$ cat src/rtl/pipe_hazard_ctrl_if.sv
// Hazard-control bundle between the MIPS32 pipeline stages and the scheduler.
// Carries ID/EXE operand info in and the hold/flush/divider controls out.
interface pipe_hazard_ctrl_if #(
  parameter int CNT_W = 32
);
  logic             id_re1;
  logic [4:0]       id_ra1;
  logic             id_re2;
  logic [4:0]       id_ra2;
  logic [4:0]       exe_wa;
  logic             exe_wreg;
  logic             exe_mreg;
  logic             exe_div;
  logic             exc_req;
  logic             pc_hold;
  logic             ifid_hold;
  logic             idexe_hold;
  logic             ifid_flush;
  logic             idexe_flush;
  logic             exemem_flush;
  logic             div_start;
  logic             div_done;
  logic             div_busy;
  logic [CNT_W-1:0] stall_cnt;

  modport master (
    output id_re1, id_ra1, id_re2, id_ra2,
    output exe_wa, exe_wreg, exe_mreg, exe_div,
    output exc_req,
    input  pc_hold, ifid_hold, idexe_hold,
    input  ifid_flush, idexe_flush, exemem_flush,
    input  div_start, div_done, div_busy,
    input  stall_cnt
  );

  modport slave (
    input  id_re1, id_ra1, id_re2, id_ra2,
    input  exe_wa, exe_wreg, exe_mreg, exe_div,
    input  exc_req,
    output pc_hold, ifid_hold, idexe_hold,
    output ifid_flush, idexe_flush, exemem_flush,
    output div_start, div_done, div_busy,
    output stall_cnt
  );
endinterface

$ cat src/rtl/pipe_hazard_ctrl.sv
// Load-use / divider stall scheduler with exception flush for the 5-stage core.
// Controls are combinational from state, count and inputs; stall counter saturates.
module pipe_hazard_ctrl #(
  parameter int DIV_CYCLES = 32,
  parameter int CNT_W      = 32
) (
  input  logic          clk,
  input  logic          rst,
  pipe_hazard_ctrl_if.slave bus
);
  localparam int CW = $clog2(DIV_CYCLES);
  localparam logic [CW-1:0] LOAD = CW'(DIV_CYCLES - 1);

  typedef enum logic {
    IDLE,
    DIV_BUSY
  } state_t;

  state_t           r_state;
  state_t           w_nstate;
  logic [CW-1:0]    r_cnt;
  logic [CW-1:0]    w_ncnt;
  logic [CNT_W-1:0] r_stall;

  logic w_lu;
  logic w_pc_hold;
  logic w_ifid_hold;
  logic w_idexe_hold;
  logic w_ifid_flush;
  logic w_idexe_flush;
  logic w_exemem_flush;
  logic w_div_start;
  logic w_div_done;
  logic w_div_busy;

  assign w_lu = bus.exe_mreg & bus.exe_wreg &
                (bus.exe_wa != 5'd0) &
                ((bus.id_re1 & (bus.id_ra1 == bus.exe_wa)) |
                 (bus.id_re2 & (bus.id_ra2 == bus.exe_wa)));

  always_comb begin
    w_nstate       = r_state;
    w_ncnt         = r_cnt;
    w_pc_hold      = 1'b0;
    w_ifid_hold    = 1'b0;
    w_idexe_hold   = 1'b0;
    w_ifid_flush   = 1'b0;
    w_idexe_flush  = 1'b0;
    w_exemem_flush = 1'b0;
    w_div_start    = 1'b0;
    w_div_done     = 1'b0;
    w_div_busy     = 1'b0;
    if (!rst) begin
      w_div_busy = (r_state == DIV_BUSY);
      if (bus.exc_req) begin
        // Exception overrides everything and kills any divide.
        w_ifid_flush   = 1'b1;
        w_idexe_flush  = 1'b1;
        w_exemem_flush = 1'b1;
        w_nstate       = IDLE;
        w_ncnt         = '0;
      end else begin
        case (r_state)
          IDLE: begin
            if (bus.exe_div) begin
              w_div_start    = 1'b1;
              w_pc_hold      = 1'b1;
              w_ifid_hold    = 1'b1;
              w_idexe_hold   = 1'b1;
              w_exemem_flush = 1'b1;
              w_nstate       = DIV_BUSY;
              w_ncnt         = LOAD;
            end else if (w_lu) begin
              w_pc_hold     = 1'b1;
              w_ifid_hold   = 1'b1;
              w_idexe_flush = 1'b1;
            end
          end
          DIV_BUSY: begin
            if (r_cnt != '0) begin
              w_pc_hold      = 1'b1;
              w_ifid_hold    = 1'b1;
              w_idexe_hold   = 1'b1;
              w_exemem_flush = 1'b1;
              w_ncnt         = r_cnt - 1'b1;
            end else begin
              w_div_done = 1'b1;
              w_nstate   = IDLE;
            end
          end
          default: begin
            w_nstate = IDLE;
            w_ncnt   = '0;
          end
        endcase
      end
    end
  end

  always_ff @(posedge clk) begin
    if (rst) begin
      r_state <= IDLE;
      r_cnt   <= '0;
      r_stall <= '0;
    end else begin
      r_state <= w_nstate;
      r_cnt   <= w_ncnt;
      if (w_pc_hold && (r_stall != '1)) begin
        r_stall <= r_stall + CNT_W'(1);
      end
    end
  end

  assign bus.pc_hold      = w_pc_hold;
  assign bus.ifid_hold    = w_ifid_hold;
  assign bus.idexe_hold   = w_idexe_hold;
  assign bus.ifid_flush   = w_ifid_flush;
  assign bus.idexe_flush  = w_idexe_flush;
  assign bus.exemem_flush = w_exemem_flush;
  assign bus.div_start    = w_div_start;
  assign bus.div_done     = w_div_done;
  assign bus.div_busy     = w_div_busy;
  assign bus.stall_cnt    = r_stall;
endmodule

$ cat src/flat_wrapper.sv
// flat-port wrapper written by rule: the top's interface ports become plain ports
module pipe_hazard_ctrl_flat 
#(
  parameter int DIV_CYCLES = 32,
  parameter int CNT_W      = 32
)
  (clk, rst, bus_id_re1, bus_id_ra1, bus_id_re2, bus_id_ra2, bus_exe_wa, bus_exe_wreg, bus_exe_mreg, bus_exe_div, bus_exc_req, bus_pc_hold, bus_ifid_hold, bus_idexe_hold, bus_ifid_flush, bus_idexe_flush, bus_exemem_flush, bus_div_start, bus_div_done, bus_div_busy, bus_stall_cnt);
  pipe_hazard_ctrl_if #(.CNT_W(CNT_W)) bus_i ();
  input  logic clk;
  input  logic rst;
  input wire logic [$bits(bus_i.id_re1)-1:0] bus_id_re1;
  input wire logic [$bits(bus_i.id_ra1)-1:0] bus_id_ra1;
  input wire logic [$bits(bus_i.id_re2)-1:0] bus_id_re2;
  input wire logic [$bits(bus_i.id_ra2)-1:0] bus_id_ra2;
  input wire logic [$bits(bus_i.exe_wa)-1:0] bus_exe_wa;
  input wire logic [$bits(bus_i.exe_wreg)-1:0] bus_exe_wreg;
  input wire logic [$bits(bus_i.exe_mreg)-1:0] bus_exe_mreg;
  input wire logic [$bits(bus_i.exe_div)-1:0] bus_exe_div;
  input wire logic [$bits(bus_i.exc_req)-1:0] bus_exc_req;
  output wire logic [$bits(bus_i.pc_hold)-1:0] bus_pc_hold;
  output wire logic [$bits(bus_i.ifid_hold)-1:0] bus_ifid_hold;
  output wire logic [$bits(bus_i.idexe_hold)-1:0] bus_idexe_hold;
  output wire logic [$bits(bus_i.ifid_flush)-1:0] bus_ifid_flush;
  output wire logic [$bits(bus_i.idexe_flush)-1:0] bus_idexe_flush;
  output wire logic [$bits(bus_i.exemem_flush)-1:0] bus_exemem_flush;
  output wire logic [$bits(bus_i.div_start)-1:0] bus_div_start;
  output wire logic [$bits(bus_i.div_done)-1:0] bus_div_done;
  output wire logic [$bits(bus_i.div_busy)-1:0] bus_div_busy;
  output wire logic [$bits(bus_i.stall_cnt)-1:0] bus_stall_cnt;
  assign bus_i.id_re1 = bus_id_re1;
  assign bus_i.id_ra1 = bus_id_ra1;
  assign bus_i.id_re2 = bus_id_re2;
  assign bus_i.id_ra2 = bus_id_ra2;
  assign bus_i.exe_wa = bus_exe_wa;
  assign bus_i.exe_wreg = bus_exe_wreg;
  assign bus_i.exe_mreg = bus_exe_mreg;
  assign bus_i.exe_div = bus_exe_div;
  assign bus_i.exc_req = bus_exc_req;
  assign bus_pc_hold = bus_i.pc_hold;
  assign bus_ifid_hold = bus_i.ifid_hold;
  assign bus_idexe_hold = bus_i.idexe_hold;
  assign bus_ifid_flush = bus_i.ifid_flush;
  assign bus_idexe_flush = bus_i.idexe_flush;
  assign bus_exemem_flush = bus_i.exemem_flush;
  assign bus_div_start = bus_i.div_start;
  assign bus_div_done = bus_i.div_done;
  assign bus_div_busy = bus_i.div_busy;
  assign bus_stall_cnt = bus_i.stall_cnt;
  pipe_hazard_ctrl #(.DIV_CYCLES(DIV_CYCLES), .CNT_W(CNT_W)) u_core (.clk(clk), .rst(rst), .bus(bus_i));
endmodule
$ cat config.mk
export PLATFORM = ihp-sg13g2
export DESIGN_NAME = pipe_hazard_ctrl_flat
export DESIGN_NICKNAME = d
export VERILOG_FILES = /design/src/rtl/pipe_hazard_ctrl_if.sv /design/src/rtl/pipe_hazard_ctrl.sv /design/src/flat_wrapper.sv
export SDC_FILE = /design/constraint.sdc
export NUM_CORES = 1
export LEC_CHECK = 0
export BUFFER_PORTS_ARGS = -buffer_cell sg13g2_buf_4
export CELL_PAD_IN_SITES_DETAIL_PLACEMENT = 0
export CELL_PAD_IN_SITES_GLOBAL_PLACEMENT = 2
export CORE_MARGIN = 20
export CORE_UTILIZATION = 38
export DETAILED_ROUTE_END_ITERATION = 8
export GPL_ROUTABILITY_DRIVEN = 0
export MAX_ROUTING_LAYER = Metal4
export PLACE_DENSITY_LB_ADDON = 0.1
export SLEW_MARGIN = 10
export SYNTH_ARGS = -nofsm -noshare
export SYNTH_HDL_FRONTEND = slang
export SYNTH_SLANG_ARGS = --single-unit
$ cat constraint.sdc
create_clock -name clk -period 4.35 [get_ports clk]
set_input_delay 1.0875 -clock clk [delete_from_list [all_inputs] [get_ports clk]]
set_output_delay 1.0875 -clock clk [all_outputs]
set_load 0.03 [all_outputs]
==> flow_metrics.tcl, run 1 <==
set metrics [dict create \
    r2r_setup_slack_ns 2.49 \
    num_vias 2186 \
    slew_violations 0 \
    swShare_pct 17.0 \
    diodes 0 \
    mostFrequentLayoutCell "buf_4" \
    comb_power_share_pct 8.7 \
    synth.area.mux_share_pct 2.84 \
    yosysWarnings 1 \
    dpl.hpwl_mm 7.54 \
    pin_count 64 \
    dp_slack_ns 1.29 \
    finalClockSkew_ns 0.00320 \
    grt.busiest_layer "Metal2" \
    grt_antenna_before_repair 0 \
    syn_to_final_growth_pct 27.4 \
    fmax_mhz 326 \
    worstHoldEndpoint "u_core.bus.stall_cnt[31]$_SDFFE_PP0P_" \
    synth-xor-area-share_pct 4.21 \
    setup_viol 0 \
    final-hold-violation-count 0 \
    clk_pin_slew_ns 0.04 \
    layout.nets 418 \
    outcome "complete, no violations" \
    metal3_usage_pct 9.29 \
    gr-usage-all-layers_pct 8.19 \
    power_density_nw_per_um2 122 \
    synthFlopType "dfrbpq_1" \
    leakage_nw 379 \
    avgSynthCellArea_um2 15.7 \
    cts_buffers 9 \
    initial_core_util_pct 39.2 \
    min_path_type "register to register" \
    die_h_um 149 \
    min_from "u_core.bus.stall_cnt[31]$_SDFFE_PP0P_" \
    n_fill_cell 705 \
    io_buffers 63 \
    drive_gt1_share_pct 23.0 \
    grt_max_degree 9 \
    die_w_um 149 \
    synth_comb_area_leader "simple AND/OR/NAND/NOR gates" \
    min_path_cells 2 \
    totalWireLength_mm 9.25 \
    path_max_fanout 3 \
    rsz0062_at_grt "false" \
    end_kind "output pin" \
    overflow 0 \
    gr-usage-metal4_pct 0 \
    taps 0 \
    rows 28 \
    root_buffer "buf_4" \
    netlist_area_um2 4480 \
    cts_resized 0 \
    tightest_slew_ns 0.385 \
    drt-pass1-iter-count 4 \
    p_int_w 0.000579 \
    synthDistinctLibCells 37 \
    final_cell_mix "buf_4 (72), dfrbpq_1 (38), tiehi (38), a21oi_1 (30), nand3_1 (24)" \
    core_area_um2 11400 \
    postCtsSetupBuffers 0 \
    drc 0 \
    final.setup.worst_slack_ns 1.28 \
    share_seq_of_total_power_pct 68.5 \
    fin_crit_sh_pct 70.5 \
    cp.arrival_ns 1.98 \
    relSlewSlack_pct 84.6 \
    setup-tns-final_ns 0 \
    grt_pass1_vias 2267 \
    ys_ff_latch 38 \
    htreeDepth 3 \
    clockBufferDepth 2 \
    cts_hold_buf 0 \
    cts_tree "done" \
    worstPathRequired_ns 3.26 \
    via_per_inst 5.53 \
    r2r-end "u_core.bus.stall_cnt[10]$_SDFFE_PP0P_" \
    r2r-start "u_core.bus.stall_cnt[3]$_SDFFE_PP0P_" \
    synthesis.instances 286 \
    synth_compound_gate_area_share_pct 13.4 \
    p_sw_w 0.000118 \
    grt_pass1_wl_mm 14.5 \
    critical_path.startpoint_type "input port" \
    max-vdd-ir-drop_mv 1.36 \
    clockPowerShare_pct 22.8 \
    clkLatencyLatePin_ns 0.22 \
    post_drt_wl_per_cell_um 23.4 \
    crit_type "input port to output pin" \
    layout_min_cycle_time_ns 3.07 \
    synthSimpleGateAreaFrac_pct 30.9 \
    ys_seq_area_share_pct 41.6 \
    drt-initial-drc-count 112 \
    rr_worst_depth 8 \
    metal2_usage_pct 14.9 \
    fanout_violations 0 \
    antenna_left 0 \
    numClockSinks 38 \
    die_area_um2 22100 \
    drv_cap 0 \
]
==> worst max path at each step <==
| stage | startpoint | to | slack (ns) | cells after the start |
|---|---|---|---|---|
| after floorplan | bus_exe_wa[0] | bus_pc_hold | 1.09 | 8 |
| after global placement | bus_exe_wa[0] | bus_ifid_hold | 1.33 | 7 |
| after detailed placement | bus_exe_wa[0] | bus_idexe_flush | 1.29 | 7 |
| after CTS | bus_exe_wa[0] | bus_idexe_flush | 1.28 | 7 |
| after global routing | bus_exe_wa[0] | bus_idexe_flush | 1.22 | 7 |
| final | bus_exe_wa[0] | bus_idexe_flush | 1.28 | 7 |
==> sequential cells by signal, indices dropped and copies added (netlist names) <==
register	cells
u_core.r_cnt	5
u_core.bus.stall_cnt	32
u_core.r_state	1
==> worst max-delay path: stages <==
cell,delay (ns)
buf_4,0.07
xor2_1,0.11
nor4_2,0.19
a22oi_1,0.12
or3_1,0.17
a21oi_1,0.10
buf_4,0.14
==> logic make-up (layout without fill, tap and decap cells) <==
family / after synthesis / in the layout
AND/OR/NAND/NOR: 132 / 132
AO/OA/AOI/OAI: 59 / 59
flip-flops: 38 / 38
buffers and inverters: 36 / 108
XOR/XNOR: 13 / 13
multiplexers: 7 / 7
other: 1 / 38
==> metal layers <==
| metal | share of wire [%] | wire [µm] |
|---|---|---|
| Metal5 | 0 | 0 |
| Metal4 | 0.86 | 80 |
| Metal3 | 45 | 4170 |
| Metal2 | 54 | 5000 |
==> cell usage after synthesis, drive strengths merged, types with 3 or more instances <==
cell,instances,area share [%]
nor3,9,2.5
o21ai,11,2.2
or3,10,3.0
or2,5,1.1
nand4,10,2.4
dfrbpq,38,42
a21oi,31,6.4
nand2,9,1.5
nand2b,3,0.61
nand3,24,4.9
buf,17,4.6
and2,7,1.4
nor4,15,5.6
xnor2,5,1.6
nor2,23,3.7
a21o,15,4.3
nor2b,9,1.8
xor2,8,2.6
mux2,7,2.8
inv,19,2.3
==> metrics by stage <==
step           power, W  util (%)  hold WS [ns]  area [µm²]  instances
2_1_floorplan  0.000521         -         0.296        4750        323
3_3_place_gp   0.000545      48.7         0.294        5570        384
3_5_place_dp   0.000545      48.7         0.296        5570        384
4_1_cts        0.000705      49.9         0.308        5710        395
5_1_grt        0.000724      49.9         0.330        5710        395
6_report       0.000697      49.9         0.302        5710        395
==> final cells by class <==
type	count	area [µm²]	share of cell area (%)
clock buffers	9	131	2.29
clock inverters	2	10.9	0.191
inverters	19	103	1.81
multi-input cells	211	2300	40.3
flip-flops and latches	38	1860	32.6
tie cells	38	276	4.83
repair buffers	78	1020	17.9
==> power by group through the flow <==
stage / Combinational (W) / Sequential [W] / Clock [W]
floorplan: 0.0000377 / 0.000484 / 0
global placement: 0.0000609 / 0.000484 / 0
detailed placement: 0.0000611 / 0.000484 / 0
CTS: 0.0000615 / 0.000478 / 0.000166
global route: 0.0000676 / 0.000477 / 0.000179
finish: 0.0000609 / 0.000478 / 0.000159
Power figures use the tool's default switching activity.
==> run 2, diff against run 1 <==
--- a/config.mk
+++ b/config.mk
@@ -9,7 +9,7 @@
 export CELL_PAD_IN_SITES_DETAIL_PLACEMENT = 0
 export CELL_PAD_IN_SITES_GLOBAL_PLACEMENT = 2
 export CORE_MARGIN = 20
-export CORE_UTILIZATION = 38
+export CORE_UTILIZATION = 32
 export DETAILED_ROUTE_END_ITERATION = 8
 export GPL_ROUTABILITY_DRIVEN = 0
 export MAX_ROUTING_LAYER = Metal4
==> constraint.sdc (replaced) <==
create_clock -name clk -period 2.52 [get_ports clk]
set_input_delay 0.63 -clock clk [delete_from_list [all_inputs] [get_ports clk]]
set_output_delay 0.63 -clock clk [all_outputs]
set_load 0.03 [all_outputs]
==> flow_metrics.tcl, run 2 (synthesis gave the netlist of run 1 again) <==
set metrics [dict create \
    finish.utilization_pct 42.8 \
    largest_reg_flops 32 \
    fin_crit_sh_pct 85.0 \
    die_area_um2 25100 \
    max-vdd-ir-drop_mv 2.35 \
    grt_pass1_vias 2333 \
    power_w 0.00121 \
    swShare_pct 17.6 \
    worstPathRequired_ns 1.89 \
    final.setup.worst_slack_ns 0.378 \
    comb_power_share_pct 8.7 \
    antenna_left 0 \
    via_per_inst 5.53 \
    outcome "complete, no violations" \
    relSlewSlack_pct 82.2 \
    numClockSinks 38 \
    clockPowerShare_pct 23.3 \
    syn_to_final_growth_pct 27.9 \
    cts_tree "done" \
    min_path_type "register to register" \
    end_kind "output pin" \
    rsz0062_at_grt "false" \
    grt_pass1_wl_mm 15.1 \
    htreeDepth 3 \
    dp_slack_ns 0.352 \
    cp.arrival_ns 1.51 \
    rr_worst_depth 8 \
    pin_count 64 \
    grt_max_degree 9 \
    path_max_fanout 3 \
    taps 0 \
    drc 0 \
    final-hold-violation-count 0 \
    dr_wl_metal3_mm 4.66 \
    postCtsSetupBuffers 0 \
    dpl.hpwl_mm 7.78 \
    critical_path.startpoint_type "input port" \
    mostFrequentLayoutCell "buf_4" \
    root_buffer "buf_4" \
    overflow 0 \
    post_drt_wl_per_cell_um 24.6 \
    p_int_w 0.000999 \
    power_density_nw_per_um2 212 \
    slew_violations 0 \
    core_area_um2 13400 \
    io_buffers 63 \
    crit_type "input port to output pin" \
    totalWireLength_mm 9.79 \
    cts_buffers 9 \
    finalClockSkew_ns 0.00470 \
    die_w_um 158 \
    cts_hold_buf 0 \
    share_seq_of_total_power_pct 67.9 \
    die_h_um 158 \
    fanout_violations 0 \
    layout.nets 421 \
    drv_cap 0 \
    p_sw_w 0.000214 \
    min_path_cells 2 \
    cts_resized 0 \
    setup-tns-final_ns 0 \
    drive_gt1_share_pct 22.9 \
    layout_min_cycle_time_ns 2.14 \
    final_cell_mix "buf_4 (72), dfrbpq_1 (38), tiehi (38), a21oi_1 (30), nand3_1 (24)" \
    gr-usage-all-layers_pct 7.55 \
    drt-metal2-wl_mm 5.06 \
    rows 30 \
    initial_core_util_pct 33.5 \
    diodes 0 \
    tightest_slew_ns 0.446 \
    clockBufferDepth 2 \
    setup_viol 0 \
    clk_pin_slew_ns 0.04 \
    num_vias 2202 \
    leakage_nw 503 \
    clkLatencyLatePin_ns 0.23 \
    metal4_length_um 64 \
    fmax_mhz 467 \
    drt-initial-drc-count 59 \
    grt_antenna_before_repair 0 \
    drt-pass1-iter-count 4 \
]
[run 2: final cells by class]
cell class,count,area (µm²)
fillers,842,7660
multi-input cells,211,2300
flip-flops and latches,38,1860
repair buffers,81,1050
tie cells,38,276
clock buffers,9,131
inverters,19,103
clock inverters,2,10.9
[run 2: layer usage]
| metal | vias up | GRT usage (%) | part of all wire, % |
|---|---|---|---|
| Metal5 | - | - | 0 |
| Metal3 | 12 | 9.19 | 48 |
| Metal2 | 967 | 13.0 | 52 |
| Metal1 | 1223 | - | - |
| Metal4 | 0 | 0 | 0.65 |
[run 2: final timing paths]
path / startpoint / endpoint / slack (ns)
min reg2reg: u_core.bus.stall_cnt[31]$_SDFFE_PP0P_ / u_core.bus.stall_cnt[31]$_SDFFE_PP0P_ / 0.30
min: u_core.bus.stall_cnt[31]$_SDFFE_PP0P_ / u_core.bus.stall_cnt[31]$_SDFFE_PP0P_ / 0.30
max reg2reg: u_core.bus.stall_cnt[21]$_SDFFE_PP0P_ / u_core.bus.stall_cnt[1]$_SDFFE_PP0P_ / 0.73
max: bus_exe_wa[4] / bus_ifid_hold / 0.38
[run 2: power by group through the flow]
stage                logic, W  registers (W)  clock network [W]
CTS                  0.000107       0.000824           0.000300
finish               0.000106       0.000825           0.000283
floorplan           0.0000650       0.000835                  0
global placement     0.000107       0.000835                  0
detailed placement   0.000107       0.000835                  0
global route         0.000117       0.000824           0.000322
[run 2: critical path, cell delays in order]
cell     delay [ns]
buf_4          0.07
xor2_1         0.11
nor4_2         0.17
a22oi_1        0.12
o21ai_1        0.14
and2_1         0.15
buf_4          0.13
[run 2: stage by stage]
step / instance area [µm²] / hold slack [ns] / std cells
final: 5730 / 0.304 / 398
after global routing: 5730 / 0.343 / 398
after CTS: 5730 / 0.309 / 398
after detailed placement: 5590 / 0.297 / 387
after global placement: 5590 / 0.292 / 387
after floorplan: 4750 / 0.296 / 323
==> run 3, diff against run 2 <==
--- a/config.mk
+++ b/config.mk
@@ -5,11 +5,12 @@
 export SDC_FILE = /design/constraint.sdc
 export NUM_CORES = 1
 export LEC_CHECK = 0
+export ABC_AREA = 1
 export BUFFER_PORTS_ARGS = -buffer_cell sg13g2_buf_4
 export CELL_PAD_IN_SITES_DETAIL_PLACEMENT = 0
 export CELL_PAD_IN_SITES_GLOBAL_PLACEMENT = 2
 export CORE_MARGIN = 20
-export CORE_UTILIZATION = 32
+export CORE_UTILIZATION = 29
 export DETAILED_ROUTE_END_ITERATION = 8
 export GPL_ROUTABILITY_DRIVEN = 0
 export MAX_ROUTING_LAYER = Metal4
==> constraint.sdc (replaced) <==
create_clock -name clk -period 1.8 [get_ports clk]
set_input_delay 0.45 -clock clk [delete_from_list [all_inputs] [get_ports clk]]
set_output_delay 0.45 -clock clk [all_outputs]
set_load 0.03 [all_outputs]
==> flow_metrics.tcl, run 3 <==
set metrics [dict create \
    mostFrequentLayoutCell "buf_4" \
    grt_pass1_vias 2270 \
    post_drt_wl_per_cell_um 20.7 \
    cts_buffers 9 \
    fanout_violations 0 \
    min_path_cells 2 \
    yosys.area.top_type_share_pct 46.2 \
    setup-tns-final_ns 0 \
    end_kind "output pin" \
    num_vias 2060 \
    dpl.hpwl_mm 7.18 \
    relSlewSlack_pct 89.7 \
    gr-usage-all-layers_pct 6.94 \
    grt_max_degree 9 \
    numClockSinks 38 \
    crit_slowest_cell "dfrbpq_1" \
    layout_min_cycle_time_ns 1.69 \
    grt_pass1_wl_mm 13.6 \
    path_cells "nor3_2, nand2b_1, o21ai_1, nand2_1, nand2_1, nand2_2, buf_4" \
    totalWireLength_mm 8.66 \
    max_stage_delay_ns 0.21 \
    r2r_setup_slack_ns 0.17 \
    drc 0 \
    multi_input_area_um2 1830 \
    drt-metal2-wl_mm 4.90 \
    cp.arrival_ns 1.24 \
    ys_ff_latch 38 \
    die_w_um 158 \
    dr_wl_metal3_mm 3.73 \
    core_area_um2 13300 \
    n_fill_cell 892 \
    die_h_um 158 \
    clk_pin_slew_ns 0.04 \
    clkLatencyLatePin_ns 0.23 \
    crit_type "register to output pin" \
    htreeDepth 3 \
    die_area_um2 24900 \
    final-hold-violation-count 0 \
    crit_top_cell "nand2_1" \
    yosys-top-cells-count "nor2_1 (55), nand2_1 (46), inv_1 (39), dfrbpq_1 (38), nor3_1 (22)" \
    rr_worst_depth 12 \
    outcome "complete, no violations" \
    drive_gt1_share_pct 21.7 \
    drv_cap 0 \
    netlist_area_um2 4030 \
    yosysWarnings 1 \
    cts_hold_buf 0 \
    final_cell_mix "buf_4 (73), nor2_1 (55), nand2_1 (46), inv_1 (41)" \
    worstPathRequired_ns 1.35 \
    min_from "u_core.r_cnt[3]$_SDFFE_PP0P_" \
    overflow 0 \
    fmax_mhz 591 \
    metal4_length_um 26 \
    via_per_inst 4.92 \
    leakage_nw 516 \
    syn_to_final_growth_pct 33.5 \
    tightest_slew_ns 0.259 \
    root_buffer "buf_4" \
    pin_count 64 \
    max-vdd-ir-drop_mv 2.21 \
    slew_violations 0 \
    largest_reg_flops 32 \
    synthDistinctLibCells 25 \
    highest_layer "Metal4" \
    initial_core_util_pct 30.2 \
    min_path_type "register to register" \
    fin_crit_sh_pct 94.1 \
    synth_area_leaders "dfrbpq_1 (46%), nor2_1 (9.9%), nand2_1 (8.3%), inv_1 (5.3%), nor3_1 (5.0%)" \
    synthesis.instances 297 \
    taps 0 \
    io_buffers 63 \
    worstHoldEndpoint "u_core.r_cnt[3]$_SDFFE_PP0P_" \
    drt-initial-drc-count 40 \
    seq_area_um2 1860 \
    power_density_nw_per_um2 313 \
    cts_tree "done" \
    grt_antenna_before_repair 0 \
    path_max_fanout 5 \
    rows 30 \
    diodes 0 \
    finish.utilization_pct 40.4 \
    r2r-end "u_core.bus.stall_cnt[29]$_SDFFE_PP0P_" \
    r2r-start "u_core.bus.stall_cnt[1]$_SDFFE_PP0P_" \
    layout.nets 442 \
    rsz0062_at_grt "false" \
    antenna_left 0 \
    yosysMostFrequentCell "nor2_1" \
    ys_seq_area_share_pct 46.2 \
    setup_viol 0 \
    synth.largest_area_cell "dfrbpq_1" \
    finalClockSkew_ns 0.00455 \
    avgSynthCellArea_um2 13.6 \
    critical_path.startpoint_type "register" \
    synthFlopType "dfrbpq_1" \
    clockBufferDepth 2 \
    drt-pass1-iter-count 4 \
]
[run 3: cell types whose count changed after synthesis, sizes merged, moves of 10 or more]
cell,before,now
nand2,9,50
nor2,23,61
inv,19,40
nor3,9,26
a21o,15,0
nor4,15,1
a21oi,31,18
buf,17,7
nand3,24,14
or3,10,0
[run 3: what timing repair did]
action / CTS / global route
hold endpoints to repair: 0 / 0
setup endpoints to repair: 2 / 5
setup buffers: 1 / 2
pin swaps: 1 / 2
gates resized for setup: 0 / 1
[run 3: stage by stage]
stage	hold slack (ns)	instances	worst slack, ns	area [µm²]	total power, W
2_1_floorplan	0.270	334	0.105	4300	0.00125
3_3_place_gp	0.285	405	0.136	5220	0.00130
3_5_place_dp	0.287	405	0.108	5220	0.00130
4_1_cts	0.301	417	0.0404	5370	0.00171
5_1_grt	0.323	419	0.00202	5380	0.00176
6_report	0.295	419	0.107	5380	0.00169
[run 3: worst max path at each step]
stage          depth (start not counted)                                    end                    startpoint
6_report                               7                            bus_pc_hold  u_core.r_cnt[1]$_SDFFE_PP0P_
5_1_grt                                7                            bus_pc_hold  u_core.r_cnt[0]$_SDFFE_PP0P_
4_1_cts                                7                          bus_ifid_hold  u_core.r_cnt[0]$_SDFFE_PP0P_
3_5_place_dp                          16  u_core.bus.stall_cnt[22]$_SDFFE_PP0P_                 bus_exe_wa[4]
3_3_place_gp                          15  u_core.bus.stall_cnt[14]$_SDFFE_PP0P_                 bus_exe_wa[4]
2_1_floorplan                          4                           bus_div_done                           rst
[run 3: cell families after synthesis]
group           share of synthesized area, %
xor+xnor                                2.16
other cells                            0.180
buf+inv                                 8.33
flops                                   46.2
simple gates                            36.8
compound gates                          6.30
[run 3: worst max-delay path, delay by kind of cell (launching register included)]
kind                   cells  cell delay [ns]
DFF                        1             0.21
buffers and inverters      1             0.12
AOI/OAI and AO/OA          1             0.14
and+or+nand+nor            5             0.56
[run 3: cell type report]
class | instances | area share [%]
Clock inverter | 2 | 0.202
Timing Repair Buffer | 81 | 19.6
Multi-Input combinational cell | 211 | 33.9
Sequential cell | 38 | 34.6
Inverter | 40 | 4.15
Tie cell | 38 | 5.12
Clock buffer | 9 | 2.43
[run 3: power by group]
part / internal, W / switching (W)
Sequential: 0.00115 / 0.00000423
Combinational: 0.0000604 / 0.0000758
Clock: 0.000187 / 0.000209
Total: 0.00140 / 0.000289
[run 3: per-layer routing]
layer | up-vias | global-route usage (%)
Metal5 | - | -
Metal3 | 6 | 8.01
Metal1 | 1167 | -
Metal2 | 887 | 12.5
Metal4 | 0 | 0
